==> config.mk <==
export PLATFORM = ihp-sg13g2
export DESIGN_NAME = stack_unit
export DESIGN_NICKNAME = d
export VERILOG_FILES = /design/src/rtl/stack_unit.sv
export SDC_FILE = /design/constraint.sdc
export NUM_CORES = 1
export LEC_CHECK = 0
export ABC_AREA = 1
export BUFFER_PORTS_ARGS = -buffer_cell sg13g2_buf_2
export CELL_PAD_IN_SITES_DETAIL_PLACEMENT = 1
export CELL_PAD_IN_SITES_GLOBAL_PLACEMENT = 1
export CORE_ASPECT_RATIO = 0.9
export CORE_MARGIN = 20
export CORE_UTILIZATION = 40
export DETAILED_ROUTE_END_ITERATION = 6
export PLACE_DENSITY = 0.95
export SETUP_SLACK_MARGIN = 0.05
export SLEW_MARGIN = 30
export SYNTH_ARGS = -nofsm -noshare
export SYNTH_HDL_FRONTEND = slang
export SYNTH_SLANG_ARGS = --single-unit
export TNS_END_PERCENT = 20
==> constraint.sdc <==
create_clock -name clk -period 1.5 [get_ports clk]
set_input_delay 0.3 -clock clk [delete_from_list [all_inputs] [get_ports clk]]
set_output_delay 0.3 -clock clk [all_outputs]
set_load 0.02 [all_outputs]
==> src/rtl/stack_unit.sv <==
`default_nettype none
// ============================================================================
//  Module      : stack_unit
//  Description : Stack-handshake responder; owns SP and drives the data-memory
//                address/write data for two-byte {PC, flags} frames.
//  Revision    : 1.0 - initial release
// ============================================================================
module stack_unit #(
    parameter logic [7:0] STACK_TOP = 8'hFF,
    parameter int          DEPTH     = 16
) (
    input  logic       clk,
    input  logic       rst,
    input  logic       stack_op_ongoing,
    input  logic       push_or_pop,
    input  logic       bus_grant,
    input  logic [7:0] pc_in,
    input  logic [5:0] flags_in,
    input  logic [7:0] stack_rd_data,
    output logic [7:0] stack_addr,
    output logic [7:0] stack_wr_data,
    output logic       stack_op_end,
    output logic [7:0] pc_out,
    output logic [5:0] flags_out,
    output logic [7:0] sp_out,
    output logic       stk_ovf,
    output logic       stk_unf
);

    localparam logic       PUSH = 1'b1;
    localparam logic       POP  = 1'b0;
    // Compared in 9 bits so a parameter set near the byte boundary cannot wrap.
    localparam logic [8:0] PUSH_MIN = {1'b0, STACK_TOP} - 9'(2 * DEPTH) + 9'd2;
    localparam logic [8:0] POP_MAX  = {1'b0, STACK_TOP} - 9'd2;

    typedef enum logic [1:0] {
        S_IDLE   = 2'd0,
        S_FIRST  = 2'd1,
        S_SECOND = 2'd2
    } state_e;

    state_e     state_q, state_d;
    logic [7:0] sp_q, sp_d;
    logic       dir_q, dir_d;
    logic       bad_q, bad_d;
    logic [7:0] pc_q, pc_d;
    logic [5:0] flags_q, flags_d;
    logic       ovf_q, ovf_d;
    logic       unf_q, unf_d;

    logic       w_dir;
    logic       w_legal;
    logic       w_first;

    assign w_dir   = (state_q == S_IDLE) ? push_or_pop : dir_q;
    assign w_legal = (w_dir == PUSH) ? ({1'b0, sp_q} >= PUSH_MIN)
                                     : ({1'b0, sp_q} <= POP_MAX);
    assign w_first = (state_q != S_SECOND);

    always_ff @(posedge clk or negedge rst) begin
        if (!rst) begin
            state_q <= S_IDLE;
            sp_q    <= STACK_TOP;
            dir_q   <= POP;
            bad_q   <= 1'b0;
            pc_q    <= 8'h00;
            flags_q <= 6'h00;
            ovf_q   <= 1'b0;
            unf_q   <= 1'b0;
        end else begin
            state_q <= state_d;
            sp_q    <= sp_d;
            dir_q   <= dir_d;
            bad_q   <= bad_d;
            pc_q    <= pc_d;
            flags_q <= flags_d;
            ovf_q   <= ovf_d;
            unf_q   <= unf_d;
        end
    end

    always_comb begin
        state_d       = state_q;
        sp_d          = sp_q;
        dir_d         = dir_q;
        bad_d         = bad_q;
        pc_d          = pc_q;
        flags_d       = flags_q;
        ovf_d         = ovf_q;
        unf_d         = unf_q;
        stack_op_end  = 1'b0;
        stack_addr    = sp_q;
        stack_wr_data = 8'h00;

        if (stack_op_ongoing) begin
            if (w_dir == PUSH) begin
                stack_addr    = w_first ? sp_q : (sp_q - 8'd1);
                stack_wr_data = w_first ? pc_in : {2'b00, flags_in};
            end else begin
                stack_addr    = w_first ? (sp_q + 8'd1) : (sp_q + 8'd2);
            end

            unique case (state_q)
                S_IDLE: begin
                    // The IDLE cycle that sees ongoing is already the first access.
                    dir_d = push_or_pop;
                    bad_d = !w_legal;
                    if (!w_legal) begin
                        if (push_or_pop == PUSH) ovf_d = 1'b1;
                        else                     unf_d = 1'b1;
                    end
                    if (bus_grant) begin
                        state_d = S_SECOND;
                        if (push_or_pop == POP) flags_d = stack_rd_data[5:0];
                    end else begin
                        state_d = S_FIRST;
                    end
                end
                S_FIRST: begin
                    if (bus_grant) begin
                        state_d = S_SECOND;
                        if (dir_q == POP) flags_d = stack_rd_data[5:0];
                    end
                end
                S_SECOND: begin
                    if (bus_grant) begin
                        stack_op_end = 1'b1;
                        state_d      = S_IDLE;
                        if (dir_q == POP) pc_d = stack_rd_data;
                        if (!bad_q) sp_d = (dir_q == PUSH) ? (sp_q - 8'd2) : (sp_q + 8'd2);
                    end
                end
                default: state_d = S_IDLE;
            endcase
        end else begin
            state_d = S_IDLE;
        end
    end

    assign pc_out    = pc_q;
    assign flags_out = flags_q;
    assign sp_out    = sp_q;
    assign stk_ovf   = ovf_q;
    assign stk_unf   = unf_q;

endmodule
`default_nettype wire

==> ihp-sg13g2_excerpts/config.mk <==
# Excerpt of ihp-sg13g2/config.mk
# The design's config.mk overrides what is set with ?=.
export DONT_USE_CELLS += \
sg13g2_lgcp_1 \
sg13g2_sighold \
sg13g2_slgcp_1 \
sg13g2_dfrbp_2
export IO_PLACER_V ?= Metal2
export IO_PLACER_H ?= Metal3
export MIN_ROUTING_LAYER    ?= Metal2
export MAX_ROUTING_LAYER    ?= Metal5
==> ihp-sg13g2_excerpts/tech.lef <==
# Excerpt of ihp-sg13g2/lef/sg13g2_tech.lef
LAYER Metal1
  TYPE ROUTING ;
  DIRECTION HORIZONTAL ;
  PITCH 0.42 ;
  WIDTH 0.16 ;
END Metal1
LAYER Metal2
  TYPE ROUTING ;
  DIRECTION VERTICAL ;
  PITCH 0.48 ;
  WIDTH 0.20 ;
END Metal2
LAYER Metal3
  TYPE ROUTING ;
  DIRECTION HORIZONTAL ;
  PITCH 0.42 ;
  WIDTH 0.20 ;
END Metal3
LAYER Metal4
  TYPE ROUTING ;
  DIRECTION VERTICAL ;
  PITCH 0.48 ;
  WIDTH 0.20 ;
END Metal4
LAYER Metal5
  TYPE ROUTING ;
  DIRECTION HORIZONTAL ;
  PITCH 0.42 ;
  WIDTH 0.20 ;
END Metal5
# Excerpt of ihp-sg13g2/lef/sg13g2_stdcell.lef
SITE CoreSite
  CLASS CORE ;
  SIZE 0.48 BY 3.78 ;
END CoreSite
==> ihp-sg13g2_excerpts/setRC.tcl <==
# Excerpt of ihp-sg13g2/setRC.tcl
# kohm/um and pF/um, for estimates until the routed wires are extracted.
set_layer_rc -layer Metal2 -resistance 2.53519E-03 -capacitance 1.69121E-04
set_layer_rc -layer Metal3 -resistance 1.54329E-03 -capacitance 1.82832E-04
set_layer_rc -layer Metal4 -resistance 6.31424E-04 -capacitance 1.66454E-04
set_layer_rc -layer Metal5 -resistance 6.84051E-04 -capacitance 8.57431E-05
set_wire_rc -signal -resistance 2.07259E-03 -capacitance 1.73072E-04
set_wire_rc -clock -resistance 2.48603E-03 -capacitance 1.44812E-04
==> ihp-sg13g2_excerpts/cells.lib <==
/* Parts of the Liberty data used for synthesis and timing (excerpt, values as in the source).
   Cells: for some kinds of gate, the type with the most instances after synthesis of run 1. It also
   covers part of the worst setup path after synthesis of run 1. Some of that path's arcs have their
   delay table, with only the index points near the path's slews and loads. The other tables are
   samples, cut to their first index points. Everything else is left out. */
/* ihp-sg13g2/lib/sg13g2_stdcell_typ_1p20V_25C.lib */
library (sg13g2_stdcell_typ_1p20V_25C) {
  delay_model : table_lookup;
  capacitive_load_unit (1,pf);
  leakage_power_unit : "1pW";
  time_unit : "1ns";
  voltage_unit : "1V";
  nom_temperature : 25;
  nom_voltage : 1.2;
  operating_conditions (sg13g2_stdcell_typ_1p20V_25C) {
    process : 1;
    temperature : 25;
    voltage : 1.2;
  }
  lu_table_template (TIMING_DELAY_7x7ds1) {
    variable_1 : input_net_transition;
    variable_2 : total_output_net_capacitance;
  }
  power_lut_template (passive_POWER_7x1ds1) {
    variable_1 : input_transition_time;
  }
  cell (sg13g2_buf_8) {
    area : 23.5872;
    pin (X) {
      direction : "output";
      function : "A";
      timing () {
        related_pin : "A";
        timing_sense : positive_unate;
        timing_type : combinational;
        cell_rise (TIMING_DELAY_7x7ds1) {
          index_1 ("0.0186, 0.0966, 0.174");
          index_2 ("0.001, 0.1872, 0.312");
          values ( \
            "0.0558704, 0.128711, 0.172578", \
            "0.0936785, 0.167695, 0.211413", \
            "0.118276, 0.194256, 0.23788" \
          );
        }
      }
    }
    pin (A) {
      direction : "input";
      capacitance : 0.00856578;
    }
  }
  cell (sg13g2_dfrbpq_1) {
    area : 48.9888;
    cell_leakage_power : 510.516;
    pin (Q) {
      direction : "output";
      function : "IQ";
    }
    pin (CLK) {
      direction : "input";
      capacitance : 0.00276968;
      internal_power () {
        rise_power (passive_POWER_7x1ds1) {
          index_1 ("0.0186, 0.0966");
          values ( \
            "0.0110468, 0.0106605" \
          );
        }
      }
    }
    pin (D) {
      direction : "input";
      capacitance : 0.00141962;
    }
    pin (RESET_B) {
      direction : "input";
      capacitance : 0.00508666;
    }
    ff (IQ,IQN) {
      clear : "RESET_B'";
      clocked_on : "CLK";
      next_state : "D";
    }
  }
  cell (sg13g2_inv_1) {
    area : 5.4432;
    cell_leakage_power : 63.0032;
    pin (Y) {
      direction : "output";
      function : "!(A)";
    }
    pin (A) {
      direction : "input";
      capacitance : 0.00286745;
    }
  }
  cell (sg13g2_inv_4) {
    area : 10.8864;
    pin (Y) {
      direction : "output";
      function : "!(A)";
      timing () {
        related_pin : "A";
        timing_sense : negative_unate;
        timing_type : combinational;
        cell_fall (TIMING_DELAY_7x7ds1) {
          index_1 ("0.0186, 0.0966");
          index_2 ("0.001, 0.0936");
          values ( \
            "0.0162646, 0.0721143", \
            "0.0319803, 0.117677" \
          );
        }
      }
    }
    pin (A) {
      direction : "input";
      capacitance : 0.0112211;
    }
  }
  cell (sg13g2_nand2_1) {
    area : 7.2576;
    cell_leakage_power : 81.2456;
    pin (Y) {
      direction : "output";
      function : "!(A*B)";
    }
    pin (A) {
      direction : "input";
      capacitance : 0.00288593;
    }
    pin (B) {
      direction : "input";
      capacitance : 0.00297812;
    }
  }
  cell (sg13g2_nor2_2) {
    area : 10.8864;
    pin (Y) {
      direction : "output";
      function : "!(A+B)";
      timing () {
        related_pin : "B";
        timing_sense : negative_unate;
        timing_type : combinational;
        cell_fall (TIMING_DELAY_7x7ds1) {
          index_1 ("0.174, 0.3294");
          index_2 ("0.001, 0.0234");
          values ( \
            "0.0485818, 0.112864", \
            "0.060578, 0.150354" \
          );
        }
      }
    }
    pin (A) {
      direction : "input";
      capacitance : 0.00580332;
    }
    pin (B) {
      direction : "input";
      capacitance : 0.00560432;
    }
  }
  cell (sg13g2_o21ai_1) {
    area : 9.072;
    cell_leakage_power : 126.64;
    pin (Y) {
      direction : "output";
      function : "!((A1+A2)*B1)";
      timing () {
        related_pin : "A2";
        timing_sense : negative_unate;
        timing_type : combinational;
        cell_rise (TIMING_DELAY_7x7ds1) {
          index_1 ("0.0186, 0.0966, 0.174");
          index_2 ("0.001, 0.0234");
          values ( \
            "0.0584838, 0.216364", \
            "0.0878974, 0.251992", \
            "0.108542, 0.286795" \
          );
        }
      }
    }
    pin (A1) {
      direction : "input";
      capacitance : 0.00337155;
    }
    pin (A2) {
      direction : "input";
      capacitance : 0.0033406;
    }
    pin (B1) {
      direction : "input";
      capacitance : 0.00320963;
    }
  }
}
Word level (Yosys, flattened, before mapping)
Index checks and enable logic that the tools add are counted.

$add $sub $neg: 4. $lt $le $gt $ge: 2. Equality and inequality tests: 9. Mux-type cells: 23. Bitwise operators: 4. Reductions and logical operators: 10.

Operators with widths (count): 8-bit 2-to-1 mux (8); 6-bit 2-to-1 mux (4); 4-bit AND reduction (4); 6-bit one-hot mux with 2 select lines (1); 2-bit != test, second input constant (5); 8-bit by 1-bit adder with 8-bit output, second input constant (1); 8-bit by 2-bit adder with 8-bit output, second input constant (1); 8-bit greater-or-equal comparator, second input constant (1); 8-bit less-or-equal comparator, second input constant (1); 2-bit 2-to-1 mux (4); 8-bit by 1-bit subtractor with 8-bit output, second input constant (1); 8-bit by 2-bit subtractor with 8-bit output, second input constant (1); 3-bit != test, second input constant (2); 2-bit one-hot mux with 3 select lines (1); 6-bit AND reduction (1); 1-bit 2-to-1 mux (5); 1-bit inverter (4); 2-bit AND reduction (2); 2-bit by 1-bit equality test with 1-bit output, second input constant (1); 2-bit equality test, second input constant (1); 2-bit logical NOT (1); 2-bit nonzero test (1); 1-bit logical NOT (1).

Flip-flop bits (word level): 28. Input bits: 27. Output and inout port bits: 41.

Depth between registers and ports, before layout
Gate-level depths: netlist of run 1.

Word-level depth: 5. Mapped depth: 9. Gate-level depth less buffers: 9.

Least setup slack after synthesis of run 1
OpenSTA, ideal clock, no wires.

Path type: register -> output. Start point: register dir_q. End point: output port stack_addr[2]. Arrival: 0.881 ns. Slack: 0.319 ns. Stages on the path, launching flop included: 7. Buffers on the path: 2. Cells stage by stage: dfrbpq_1 buf_8 inv_4 o21ai_1 nor2_2 buf_2 o21ai_1.

Longest elaborated chain between the ends: 3.

Ends and longest elaborated chain: start: declaration (line 44) `logic dir_q, dir_d;`; start signal: assignment (line 73) `dir_q <= dir_d;`; 1-bit 2-to-1 mux; 8-bit 2-to-1 mux (line 96) `if (w_dir == PUSH) begin`; 8-bit 2-to-1 mux (line 95) `if (stack_op_ongoing) begin`; end: declaration (line 20) `output logic [7:0] stack_addr,`.

No other way between the ends.

Worst setup path after layout of run 1
Start point: register state_q[0]. End point: register unf_q (netlist: stk_unf).

Longest elaborated chain between the ends: 5.

Ends and longest elaborated chain: start: declaration (line 42) `state_e state_q, state_d;`; start signal: assignment (line 71) `state_q <= state_d;`; 2-bit logical NOT * (line 55, 103); 1-bit 2-to-1 mux; 1-bit 2-to-1 mux (line 56) `assign w_legal = (w_dir == PUSH) ? ({1'b0, sp_q} >= PUSH_MIN)`; 1-bit inverter (no source line); 4-bit AND reduction (no source line) *; end signal: assignment (line 78) `unf_q <= unf_d;`; end: declaration (line 49) `logic unf_q, unf_d;`.

Mark *: on every way between the ends. The rest lies on a longest branch, timed or not. A chain may end at the register's enable or synchronous reset.

The excerpt's cells in the synthesized netlist of run 1
Cells by type: nand2_1 (count 45, area 326.6 µm²); o21ai_1 (count 28, area 254.0 µm²); dfrbpq_1 (count 27, area 1322.7 µm²); inv_1 (count 19, area 103.4 µm²); nor2_2 (count 5, area 54.4 µm²); inv_4 (count 4, area 43.5 µm²); buf_8 (count 1, area 23.6 µm²); types not in the excerpt (17) (count 62, area 611.4 µm²); total (count 191, area 2739.7 µm²).

Worst setup path after synthesis of run 1, arc by arc
OpenSTA, ideal clock, no wires.

Path type: register -> output. Launch clock arrival: 0.0000 ns.

Arc by arc: dfrbpq_1 (timing arc CLK->Q, transitions rise->rise, slew at the input 0.0000 ns, load capacitance 0.0087 pF, arc delay 0.1698 ns); buf_8 (timing arc A->X, transitions rise->rise, slew at the input 0.0467 ns, load capacitance 0.0358 pF, arc delay 0.0832 ns); inv_4 (timing arc A->Y, transitions rise->fall, slew at the input 0.0323 ns, load capacitance 0.0357 pF, arc delay 0.0419 ns); o21ai_1 (timing arc A1->Y, transitions fall->rise, slew at the input 0.0352 ns, load capacitance 0.0153 pF, arc delay 0.1734 ns); nor2_2 (timing arc B->Y, transitions rise->fall, slew at the input 0.1860 ns, load capacitance 0.0112 pF, arc delay 0.0797 ns); buf_2 (timing arc A->X, transitions fall->fall, slew at the input 0.0557 ns, load capacitance 0.0325 pF, arc delay 0.1210 ns); o21ai_1 (timing arc A2->Y, transitions fall->rise, slew at the input 0.0620 ns, load capacitance 0.0200 pF, arc delay 0.2117 ns).

Arrival: 0.8807 ns. Required time: 1.2000 ns. Slack: 0.3193 ns.

==> metrics.txt, run 1 <==
number of nets in the synthesized netlist 218; largest net degree at the start of global routing 9; count of yosys warnings during synthesis 1; ant diodes 0; number of buffers created by CTS 5; I/O pin cnt 68; wirelength, routed 8680 um; final setup fails 11; final hold violations 0; number of port buffers 66; sort of element at the start of the critical path flop; flop2flop setup slack -0.06 ns; count of clock tree sinks 27; core area 6570 um2; cell type with the highest occurrence count on the critical path buf_1; Req. time, crit path 1.59 ns; effective utilization at floorplan 41.7%; delay of the slowest cell on the worst path 0.22 ns; critical-path cell with the highest stage delay dfrbpq_2; outcome complete, but fails checks; number of inserted filler cells in the final layout 485; cell breakdown of the critical path nor2_2, o21ai_1, buf_1, buf_1, buf_1, buf_1, buf_1, buf_1, buf_1, buf_1, o21ai_1, nand2_1, o21ai_1; maximum VDD drop 3.11 mV; total global routing overflow 0; end point of the worst hold path stk_unf; worst reg2reg path depth 13; DRC viols 0; Wirelength per Cell 29.3 um; number of max-fanout violations in the final report 0; max-slew violation total from the final report 0; unrepaired setup endpoints after global routing yes; weighted congestion reported at the end of routability-driven placement 0.589; violated checks negative setup slack; worst-path fanout max 4; final critical-path setup slack -0.0563 ns; DRT antenna net count 0; vias in the first global route 1611; worst setup path startpoint state_q[0]; Static Leak 0.162 uW; number of nets in the layout 324; critical register-to-register path endpoint stk_unf; aggregate global-route resource usage 7.10%; Well-Tap Cells 0; Die Height 119 um; placed cells 265; final standard cell count with taps included and fillers excluded 296; number of antenna violations at the first check in global routing 0; maximum count of clock buffers along a single path 2; Clock transition at path regs 0.06 ns; endpoint type of the worst setup path flop; DRT Metal2 WL 5160 um; number of register bits inferred by synthesis 27; class of the tightest hold or removal check input port to flop; highest signal layer in the routed design Metal4; Peak Freq 643 MHz; post-synth design cell area 2740 um2; portion of the post-synthesis area used by sequential elements 48.3%; layout cell share with drive strength beyond 1 35.8%; area of the die 15100 um2; mean instance size in the synthesized netlist 14.3 um2; Worst EP arrival 1.64 ns; clock network latency to the later pin of the worst-skew pair 0.21 ns; maximum capacitance violations 0; pwr/cell area 722 nW/um2; final critical-path share of the clock period 104%; detailed-router iteration count before antenna repair 4; routed wl Metal3 3200 um; post-route minimum period 1.56 ns; Clk Tree Root Cell buf_4; transition time at the pin with the least slew margin 0.280 ns; global-route wire length before repair 11800 um; HPWL reported at the end of detailed placement 5830 um; largest clock skew in the final design 0.0138 ns; wire length on Metal4 321 um; number of standard cells after synthesis 191; post-synth cell types 24; critical path class flop to flop; area added between synthesis and finish 38.1%; Setup Slack @ Placement 0.111 ns; number of placement rows 20; Max-Slew Margin vs Limit 88.8%; Hold Crit Depth 2; initial DRC count 186; drt via density 5.90; level count of the clock H-tree 2; Via Count 1747; start point of the worst min-delay path push_or_pop; clock tree from TritonCTS built; Crit Reg-Reg Startpoint state_q[0]; Die Wd 127 um
-- critical path: cells and delay by family (launching register included) --
kind,cells,cell delay [ns]
AOI/OAI and AO/OA,3,0.40
buffers and inverters,8,0.58
DFF,1,0.22
and+or+nand+nor,2,0.23
-- registers in the layout, summed over array words and instances, names as in the netlist --
register and cells:
bad_q 1, stk_ovf 1, sp_out 7, state_q 2
pc_out 8, flags_out 6, stk_unf 1, dir_q 1
-- Yosys cell counts (all sizes together) --
master	number	area share, %
nand4	1	0.40
a21oi	11	3.6
tiehi	1	0.26
nand2b	4	1.3
nand2	47	13
dfrbpq	27	48
xnor2	7	3.7
nor3	8	2.6
buf	5	2.3
nand3	5	1.7
a22oi	1	0.40
inv	23	5.4
nor2	16	4.9
mux2	2	1.3
nor4	1	0.40
nor2b	3	0.99
o21ai	28	9.3
nand3b	1	0.46
-- cell type report --
type | count | area [um2] | share of cell area (%)
timing repair buffer | 104 | 974 | 25.8
inverter | 23 | 149 | 3.93
clock buffer | 5 | 72.6 | 1.92
tie | 1 | 7.26 | 0.192
clock inverter | 1 | 5.44 | 0.144
multi-input combinational | 135 | 1240 | 32.9
sequential | 27 | 1330 | 35.2
-- cells in the final DEF (no fill, tap or decap), drive strengths merged --
| cell type | instances |
|---|---|
| nor2b | 3 |
| nor3 | 8 |
| tiehi | 1 |
| nand2 | 47 |
| a22oi | 1 |
| o21ai | 28 |
| nor2 | 16 |
| buf | 109 |
| xnor2 | 7 |
| nor4 | 1 |
| nand3b | 1 |
| nand3 | 5 |
| inv | 24 |
| a21oi | 11 |
| nand4 | 1 |
| nand2b | 4 |
| dfrbpq | 27 |
| mux2 | 2 |
-- how the worst max path moves through the flow --
stage	to
6_report	stk_unf
5_1_grt	stk_unf
2_1_floorplan	stack_addr[2]
3_3_place_gp	stack_addr[4]
3_5_place_dp	stack_addr[2]
4_1_cts	stack_wr_data[1]
-- routing by layer --
layer | GRT usage, % | vias to the layer above
Metal5 | 0 | -
Metal4 | 0 | 0
Metal3 | 9.47 | 58
Metal2 | 20.3 | 843
Metal1 | - | 846
-- kinds of logic after synthesis --
kind of cell	count (synthesis)	synth area share [%]
DFF	27	48.3
buffers and inverters	28	7.62
other	1	0.265
muxes	2	1.32
and+or+nand+nor	86	25.5
xor gates and xnor gates	7	3.71
AOI/OAI and AO/OA	40	13.3
-- stage by stage --
| stage | util, % | hold slack [ns] | setup TNS, ns | power (uW) | cell area [um2] |
|---|---|---|---|---|---|
| detailed placement | 51.4 | 0.278 | 0 | 2330 | 3370 |
| floorplan | - | 0.293 | 0 | 1930 | 2740 |
| finish | 57.6 | 0.262 | -0.259 | 2730 | 3780 |
| CTS | 54.0 | 0.263 | 0 | 2630 | 3550 |
| global route | 57.6 | 0.255 | -1.26 | 2880 | 3780 |
| global placement | 51.4 | 0.273 | 0 | 2290 | 3370 |
-- timing repair --
action,CTS,global route
gates resized for setup,5,23
hold buffers,0,0
endpoints found under the hold margin,0,0
setup buffers,11,15
pin swaps,2,12
setup endpoints to repair,13,20
-- power by group --
part | total, uW | switching (uW) | internal [uW]
Clock | 289 | 164 | 126
Combinational | 1060 | 640 | 421
Sequential | 1380 | 125 | 1260
Total | 2730 | 929 | 1800
(Power assumes the default switching activity.)
==> run 2, diff against run 1 <==
RECOVER_POWER = 25   (was default)
==> run 2 against run 1 <==
  * The run still ends with negative setup slack unresolved
  * Clock power is essentially flat
  * Combinational power is essentially flat
  * Critical path depth is the same
  * Sequential power is essentially flat
  * Sequential share of layout area is essentially flat
  * Cell count is the same
  * Setup slack gained 0.0011 ns
  * Critical path type unchanged
  * Critical endpoint unchanged
  * Largest cell class unchanged
==> metrics.txt, run 2 (synthesis gave the netlist of run 1 again) <==
post-route minimum period 1.56 ns; area occupied by multi-input gates 1240 um2; Clk Tree Root Cell buf_4; Setup Slack @ Placement 0.111 ns; number of port buffers 66; aggregate global-route resource usage 7.10%; number of max-fanout violations in the final report 0; critical path class flop to flop; area added between synthesis and finish 38.0%; Req. time, crit path 1.59 ns; final critical-path setup slack -0.0553 ns; most common cell after layout, fill and taps aside buf_2; register cell area after layout 1330 um2; wirelength, routed 8680 um; Worst EP arrival 1.64 ns; number of flip-flops in the largest register 8; Die Wd 127 um; Static Leak 0.162 uW; number of inserted filler cells in the final layout 486; layout cell share with drive strength beyond 1 35.5%; number of buffers created by CTS 5; final hold violations 0; final critical-path share of the clock period 104%; violated checks negative setup slack; Peak Freq 643 MHz; clock network latency to the later pin of the worst-skew pair 0.21 ns; worst-path fanout max 4; count of clock tree sinks 27; core area 6570 um2; largest clock skew in the final design 0.0139 ns; Wirelength per Cell 29.3 um; Well-Tap Cells 0; effective utilization at floorplan 41.7%; Die Height 119 um; number of nets in the layout 324; weighted congestion reported at the end of routability-driven placement 0.589; vias in the first global route 1611; pwr/cell area 722 nW/um2; maximum VDD drop 3.11 mV; TNS Setup -0.257 ns; max-slew violation total from the final report 0; class of the tightest hold or removal check input port to flop; global-route wire length before repair 11800 um; most used cells in the layout excluding fill and tap cells 67 x buf_2, 42 x nand2_1, 30 x buf_1; detailed-router iteration count before antenna repair 4; endpoint type of the worst setup path flop; minimum hold slack 0.263 ns; initial DRC count 188; maximum count of clock buffers along a single path 2; drt via density 5.92; largest net degree at the start of global routing 9; ant diodes 0; Via Count 1751; Hold Crit Depth 2; DRC viols 0; final setup fails 11; area of the die 15100 um2; DRT antenna net count 0; Clock transition at path regs 0.06 ns; outcome complete, but fails checks; I/O pin cnt 68; sort of element at the start of the critical path flop; number of antenna violations at the first check in global routing 0; Max-Slew Margin vs Limit 89.0%; maximum capacitance violations 0; clock tree from TritonCTS built; HPWL reported at the end of detailed placement 5830 um; level count of the clock H-tree 2; total global routing overflow 0; transition time at the pin with the least slew margin 0.275 ns; worst reg2reg path depth 13; number of placement rows 20; unrepaired setup endpoints after global routing yes
run 2: what timing repair did:
action | in CTS | in global routing
setup buffers | 11 | 15
hold buffers | 0 | 0
resized for setup | 5 | 23
endpoints found under the setup margin | 13 | 20
pin swaps | 2 | 12
run 2: routing by layer:
metal	vias up	track usage, %	part of all wire (%)	routed length (um)
Metal2	841	20.3	59	5140
Metal5	-	0	0	0
Metal1	846	-	-	-
Metal3	64	9.47	37	3190
Metal4	0	0	4.0	348
run 2: path summary, 6_finish.rpt:
check	from	end	slack, ns
setup / recovery	state_q[0]	stk_unf	-0.06
hold / removal	push_or_pop	stk_unf	0.26
setup reg to reg	state_q[0]	stk_unf	-0.06
hold reg to reg	stk_unf	stk_unf	0.30
max in group asynchronous	rst	sp_out[1]	0.76
min in group asynchronous	rst	stk_unf	0.34
run 2: report_power, final:
group	internal [uW]	switching, uW
clock network	126	164
registers	1260	125
logic	421	640
run 2: final cells by class:
| type | count | share of cell area (%) |
|---|---|---|
| inverter | 23 | 3.93 |
| sequential | 27 | 35.2 |
| multi-input combinational | 135 | 32.9 |
| clock buffer | 5 | 1.92 |
| timing repair buffer | 104 | 25.7 |
| tie | 1 | 0.192 |
| clock inverter | 1 | 0.144 |
run 2: critical path, cell delays in order (launching register included):
cell,delay (ns)
dfrbpq_2,0.22
nor2_2,0.09
o21ai_1,0.12
buf_1,0.11
buf_1,0.08
buf_1,0.07
buf_1,0.07
buf_1,0.06
buf_1,0.06
buf_1,0.06
buf_1,0.07
o21ai_1,0.17
nand2_1,0.14
o21ai_1,0.11
run 2: per-stage QoR:
stage	total power (uW)	util (%)	std cells	area [um2]
2_1_floorplan	1930	-	191	2740
3_3_place_gp	2290	51.4	265	3370
3_5_place_dp	2330	51.4	265	3370
4_1_cts	2630	54.0	282	3550
5_1_grt	2880	57.6	296	3780
6_report	2730	57.6	296	3780
